### src/rtl/status_array_ctrl.sv
// rtl/status_array_ctrl.sv - per-set valid/LRU status array with built-in init sequencer
module status_array_ctrl #(
  parameter int unsigned NUM_ROWS = 16,
  parameter int unsigned NUM_BLOCKS = 4,
  parameter int unsigned BLOCK_WIDTH = 2,
  parameter int unsigned TAG_WIDTH = 1,
  parameter logic [BLOCK_WIDTH-1:0] INIT_BLOCK = '0,
  parameter int unsigned OUT_REG = 0,
  localparam int unsigned ADDR_WIDTH = $clog2(NUM_ROWS),
  localparam int unsigned ROW_WIDTH = NUM_BLOCKS * BLOCK_WIDTH
) (
  input  logic                  gated_clk,
  input  logic                  arst_n,
  input  logic                  i_flush,
  input  logic                  i_valid,
  input  logic                  i_wen,
  input  logic [ADDR_WIDTH-1:0] i_addr,
  input  logic [NUM_BLOCKS-1:0] i_wmask,
  input  logic [ROW_WIDTH-1:0]  i_data,
  input  logic [TAG_WIDTH-1:0]  i_tag,
  output logic                  o_ready,
  output logic                  o_init_busy,
  output logic                  o_valid,
  output logic [ROW_WIDTH-1:0]  o_data,
  output logic [TAG_WIDTH-1:0]  o_tag
);

  typedef enum logic {
    S_INIT = 1'b0,
    S_RUN  = 1'b1
  } state_t;

  localparam logic [ADDR_WIDTH-1:0] LAST_ROW = ADDR_WIDTH'(NUM_ROWS - 1);
  localparam logic [ROW_WIDTH-1:0]  INIT_ROW = {NUM_BLOCKS{INIT_BLOCK}};

  state_t                state_q, state_d;
  logic [ADDR_WIDTH-1:0] cnt_q, cnt_d;
  logic                  init_we;
  logic                  accept;
  logic                  wr_acc;
  logic                  rd_acc;

  logic [ROW_WIDTH-1:0]  mem [NUM_ROWS];

  logic                  rd_valid_q;
  logic [ROW_WIDTH-1:0]  rd_data_q;
  logic [TAG_WIDTH-1:0]  rd_tag_q;

  logic                  out_valid;
  logic [ROW_WIDTH-1:0]  out_data;
  logic [TAG_WIDTH-1:0]  out_tag;

  // FSM state and init row counter; reset restarts the full init sweep
  always_ff @(posedge gated_clk or negedge arst_n) begin
    if (!arst_n) begin
      state_q <= S_INIT;
      cnt_q   <= '0;
    end else begin
      state_q <= state_d;
      cnt_q   <= cnt_d;
    end
  end

  // Next-state: INIT sweeps every row once, RUN waits for a flush (flush ignored in INIT)
  always_comb begin
    state_d = state_q;
    cnt_d   = cnt_q;
    init_we = 1'b0;
    case (state_q)
      S_INIT: begin
        init_we = 1'b1;
        if (cnt_q == LAST_ROW) begin
          state_d = S_RUN;
          cnt_d   = '0;
        end else begin
          cnt_d = cnt_q + 1'b1;
        end
      end
      S_RUN: begin
        if (i_flush) begin
          state_d = S_INIT;
          cnt_d   = '0;
        end
      end
      default: begin
        state_d = S_INIT;
        cnt_d   = '0;
      end
    endcase
  end

  assign o_init_busy = (state_q == S_INIT);
  assign o_ready     = (state_q == S_RUN) & ~i_flush;
  assign accept      = i_valid & o_ready;
  assign wr_acc      = accept & i_wen;
  assign rd_acc      = accept & ~i_wen;

  // Storage: init writes whole rows, requests write only the masked blocks
  always_ff @(posedge gated_clk) begin
    if (init_we) begin
      mem[cnt_q] <= INIT_ROW;
    end else if (wr_acc) begin
      for (int b = 0; b < int'(NUM_BLOCKS); b++) begin
        if (i_wmask[b]) begin
          mem[i_addr][b*BLOCK_WIDTH +: BLOCK_WIDTH] <= i_data[b*BLOCK_WIDTH +: BLOCK_WIDTH];
        end
      end
    end
  end

  // First read stage valid flag
  always_ff @(posedge gated_clk or negedge arst_n) begin
    if (!arst_n) begin
      rd_valid_q <= 1'b0;
    end else begin
      rd_valid_q <= rd_acc;
    end
  end

  // First read stage payload; only loaded on an accepted read
  always_ff @(posedge gated_clk) begin
    if (rd_acc) begin
      rd_data_q <= mem[i_addr];
      rd_tag_q  <= i_tag;
    end
  end

  generate
    if (OUT_REG != 0) begin : g_out_reg
      logic                 out_valid_q;
      logic [ROW_WIDTH-1:0] out_data_q;
      logic [TAG_WIDTH-1:0] out_tag_q;

      // Second stage valid; independent of flush so in-flight results still emerge
      always_ff @(posedge gated_clk or negedge arst_n) begin
        if (!arst_n) begin
          out_valid_q <= 1'b0;
        end else begin
          out_valid_q <= rd_valid_q;
        end
      end

      // Second stage payload follows the first stage when it holds a result
      always_ff @(posedge gated_clk) begin
        if (rd_valid_q) begin
          out_data_q <= rd_data_q;
          out_tag_q  <= rd_tag_q;
        end
      end

      assign out_valid = out_valid_q;
      assign out_data  = out_data_q;
      assign out_tag   = out_tag_q;
    end else begin : g_no_out_reg
      assign out_valid = rd_valid_q;
      assign out_data  = rd_data_q;
      assign out_tag   = rd_tag_q;
    end
  endgenerate

  // Payload is forced to zero when no result is presented
  assign o_valid = out_valid;
  assign o_data  = out_valid ? out_data : '0;
  assign o_tag   = out_valid ? out_tag : '0;

endmodule

### config.mk
export PLATFORM = asap7
export DESIGN_NAME = status_array_ctrl
export DESIGN_NICKNAME = d
export VERILOG_FILES = /design/src/rtl/status_array_ctrl.sv
export SDC_FILE = /design/constraint.sdc
export NUM_CORES = 1
export LEC_CHECK = 0
export BUFFER_PORTS_ARGS = -buffer_cell BUFx2_ASAP7_75t_R
export CORE_UTILIZATION = 62
export CORNER = TC
export DETAILED_ROUTE_END_ITERATION = 8
export PLACE_DENSITY = 0.91
export SLEW_MARGIN = 5
export SYNTH_ARGS = -nofsm -noshare
export SYNTH_HDL_FRONTEND = slang
export SYNTH_SLANG_ARGS = --single-unit
### constraint.sdc
# times in ps, capacitances in fF
create_clock -name gated_clk -period 340 [get_ports gated_clk]
set_input_delay 34 -clock gated_clk [delete_from_list [all_inputs] [get_ports gated_clk]]
set_output_delay 34 -clock gated_clk [all_outputs]
set_load 1 [all_outputs]
==> impl_results.md <==
* Cts repair resizes at 0
* GP Congestion at 0.584
* Synthesis-stage register bit count at 143
* Wire length on M4 at 325 um
* Slowest CP cell: DFFASRHQNx1
* Mapped cell area at 117 um2
* Ys flop type: DFFHQNx1
* Row count at 50
* I/O Pins at 34
* Post-DP HPWL at 1910 um
* Vias in the first global route at 7692
* DRT Pass-1 Iters at 4
* Outcome: finished, final reports clean
* Post-layout util at 68.7%
* Most used cell, CP: BUFx3
* Vias/cell at 8.13
* Final nets at 965
* Core area at 184 um2
* Post-Syn Area per Cell at 0.128 um2
* Total number of vias at 8589
* Worst-skew pair later-pin latency at 85 ps
* CP Max Fanout at 12
* Startpoint Class: flop
* Reg2reg start: state_q$_DFF_PN0_
* Critical path arrival at 401 ps
* Layout Cells excl Fill at 1056
* Unrepaired setup endpoints after global routing: no
* Postcts setup bufs at 0
* Fraction of registers with async set/reset at 4.20%
* Worst Setup End Kind: flop
* CTS Hold Bufs at 16
* Fin area at 127 um2
* Crit Path Category: reg2reg
* Endpoints failing hold at 0
* Worst reg-to-reg path cell count at 7
* WP depth at 7
* Power Dens Cells at 20800 nW/um2
* Top cells by area, synth: DFFHQNx1, AOI21x1, AND2x2, AO21x1, NAND2x1
* Buf+Inv Stages, Crit Path at 3
* Clock transition at the registers of the reported paths at 15 ps
* Max-cap violations at 0
* Crit path to: mem[7][6]$_DFFE_PP_
* Peak supply drop at 5.62 mV
* Root Buffer: BUFx4
* Warnings from Yosys at 1
* Pin count of the biggest net entering global routing at 39
* Hold crit path type: in2reg
* Setup_tns at 0 ps
* Post-synthesis cell type count at 34
* Iteration-0 DRC count of the detailed router at 262
* Fin crit share at 95.5%
* Cell taking the most area after synthesis: DFFHQNx1
* Clock Skew at 5.52 ps
* Final Critical Period at 325 ps
* CTS Buffer Depth at 2
* Seq/Total Area, Yosys at 36.2%
* Clk sinks at 143
* RR Endpoint: mem[7][6]$_DFFE_PP_
* H-Tree Depth at 4
* Ant diodes at 0
* GRT Overall Usage at 12.6%
* Dpl cell area at 120 um2
* Max-slew headroom at the worst pin at 60.9%
* Placed Cells at 1008
* CP peak stage delay at 74 ps
* Gr ovfl total at 0
* First-pass GRT wire length at 3940 um
* Worst path top cell family by delay: buffers and inverters
* Total Wirelength at 2540 um
* Actual slew at the worst max-slew pin at 125 ps
* Die width at 15.7 um
* DRC viols at 0
* Fmax at 3.08 GHz
* Routed wl M3 at 1280 um
* Cts bufs inserted at 17
* Port Buf Inserts at 33
* Setup crit start: state_q$_DFF_PN0_
* CTS tree: done
* Max-slew violations at 0
* Die Ht at 15.7 um
* CP required at 416 ps
* Crit path cell chain: BUFx3 > INVx1 > AND5x1 > BUFx3 > AO21x1 > AND2x2 > AOI21x1
* Post-synth top area share at 34.2%
* FILL cells at 884
* DRT antenna net count at 0
* LEAKAGE at 119 nW
* R2r setup slk at 15 ps
* Smallest hold slack at 3.86 ps
* Initial Utilization at 63.3%
* Share of layout cells above drive strength 1 at 38.2%
* M2 wire length at 891 um
* Layout area overhead at 8.53%
* Mapped Cells at 914
* Final setup viols at 0
* DIE AREA at 247 um2
* WL per Instance at 2.40 um
layout make-up:
cell class,count,area [um2],share of cell area [%]
tie,6,0.262,0.207
clock inverter,4,0.292,0.230
tap,100,2.92,2.30
sequential,143,42.2,33.3
inverter,40,1.76,1.39
timing repair buffer,78,6.40,5.05
multi-input combinational,657,67.1,53.0
clock buffer,28,5.73,4.52
worst reg2reg max path, stage delays in order (launching register included):
cell and delay (ps):
DFFASRHQNx1 74, BUFx3 35, INVx1 23, AND5x1 72, BUFx3 49, AO21x1 32
AND2x2 23, AOI21x1 8
state kept, by name (all words and copies together), names as in the netlist:
register,flops
out_tag,1
cnt_q,4
state_q,1
o_valid,1
mem,128
out_data,8
cells in the final DEF, fill, tap and decap left out, drive strengths merged:
cell       Yosys  routed
AND2         133     133
AND3          10      10
AND4          27      27
AND5           9       9
AO21          98      98
AO22           2       2
AO221         13      13
AO31           4       4
AO32           1       1
AO33           4       4
AOI21        133     133
BUF           73     106
DFFASRHQN      6       6
DFFHQN       137     137
INV           40      44
NAND2         58      58
NAND3          6       6
NOR2          18      18
OA21          34      34
OA211         40      40
OA222          1       1
OA31           2       2
OAI21         11      11
OR2           25      25
OR3            7       7
OR4           14      14
OR5            5       5
TIEHI          1       6
XNOR2          2       2
cells in the mapped netlist (7+ instances only):
| cell type | n |
|---|---|
| AND2x2 | 133 |
| AND3x1 | 10 |
| AND4x1 | 27 |
| AND5x1 | 9 |
| AO21x1 | 90 |
| AO21x2 | 8 |
| AO221x1 | 13 |
| AOI21x1 | 133 |
| BUFx2 | 69 |
| DFFHQNx1 | 137 |
| INVx1 | 40 |
| NAND2x1 | 58 |
| NOR2x1 | 17 |
| OA211x2 | 40 |
| OA21x2 | 34 |
| OAI21x1 | 11 |
| OR2x2 | 25 |
| OR3x1 | 7 |
| OR4x1 | 14 |
logic make-up after synthesis:
| logic type | share of synthesized area [%] |
|---|---|
| XOR/XNOR | 0.275 |
| AO/OA/AOI/OAI | 32.6 |
| buffers and inverters | 6.31 |
| flip-flops | 36.2 |
| AND/OR/NAND/NOR | 24.7 |
| other | 0.0375 |
per-stage QoR:
step | power, mW | setup slack [ps]
after floorplan | 1.99 | 57.3
after global placement | 2.07 | 28.8
after detailed placement | 2.09 | 22.8
after CTS | 2.63 | 22.3
after global routing | 2.71 | 5.13
final | 2.64 | 15.2
how the worst min path moves through the flow:
| stage | depth (start not counted) | startpoint | end |
|---|---|---|---|
| after detailed placement | 1 | arst_n | o_valid$_DFF_PN0_ |
| after global placement | 1 | arst_n | o_valid$_DFF_PN0_ |
| after floorplan | 0 | arst_n | cnt_q[0]$_DFFE_PN0P_ |
| after CTS | 4 | i_data[3] | mem[13][3]$_DFFE_PP_ |
| after global routing | 4 | i_data[5] | mem[1][5]$_DFFE_PP_ |
| final | 4 | i_data[7] | mem[13][7]$_DFFE_PP_ |
report_power, final:
part / switching, mW / internal, mW
combinational: 0.444 / 0.492
clock: 0.197 / 0.351
sequential: 0.191 / 0.967
per-layer routing:
metal | global-route usage (%) | share of wire [%] | up-vias
M7 | 0 | 0 | -
M6 | 0 | 0.039 | 0
M5 | 2.49 | 1.7 | 2
M4 | 3.27 | 13 | 48
M3 | 26.3 | 50 | 685
M2 | 28.9 | 35 | 4582
M1 | - | - | 3272
Note: power is estimated with default switching activity, not from simulation.
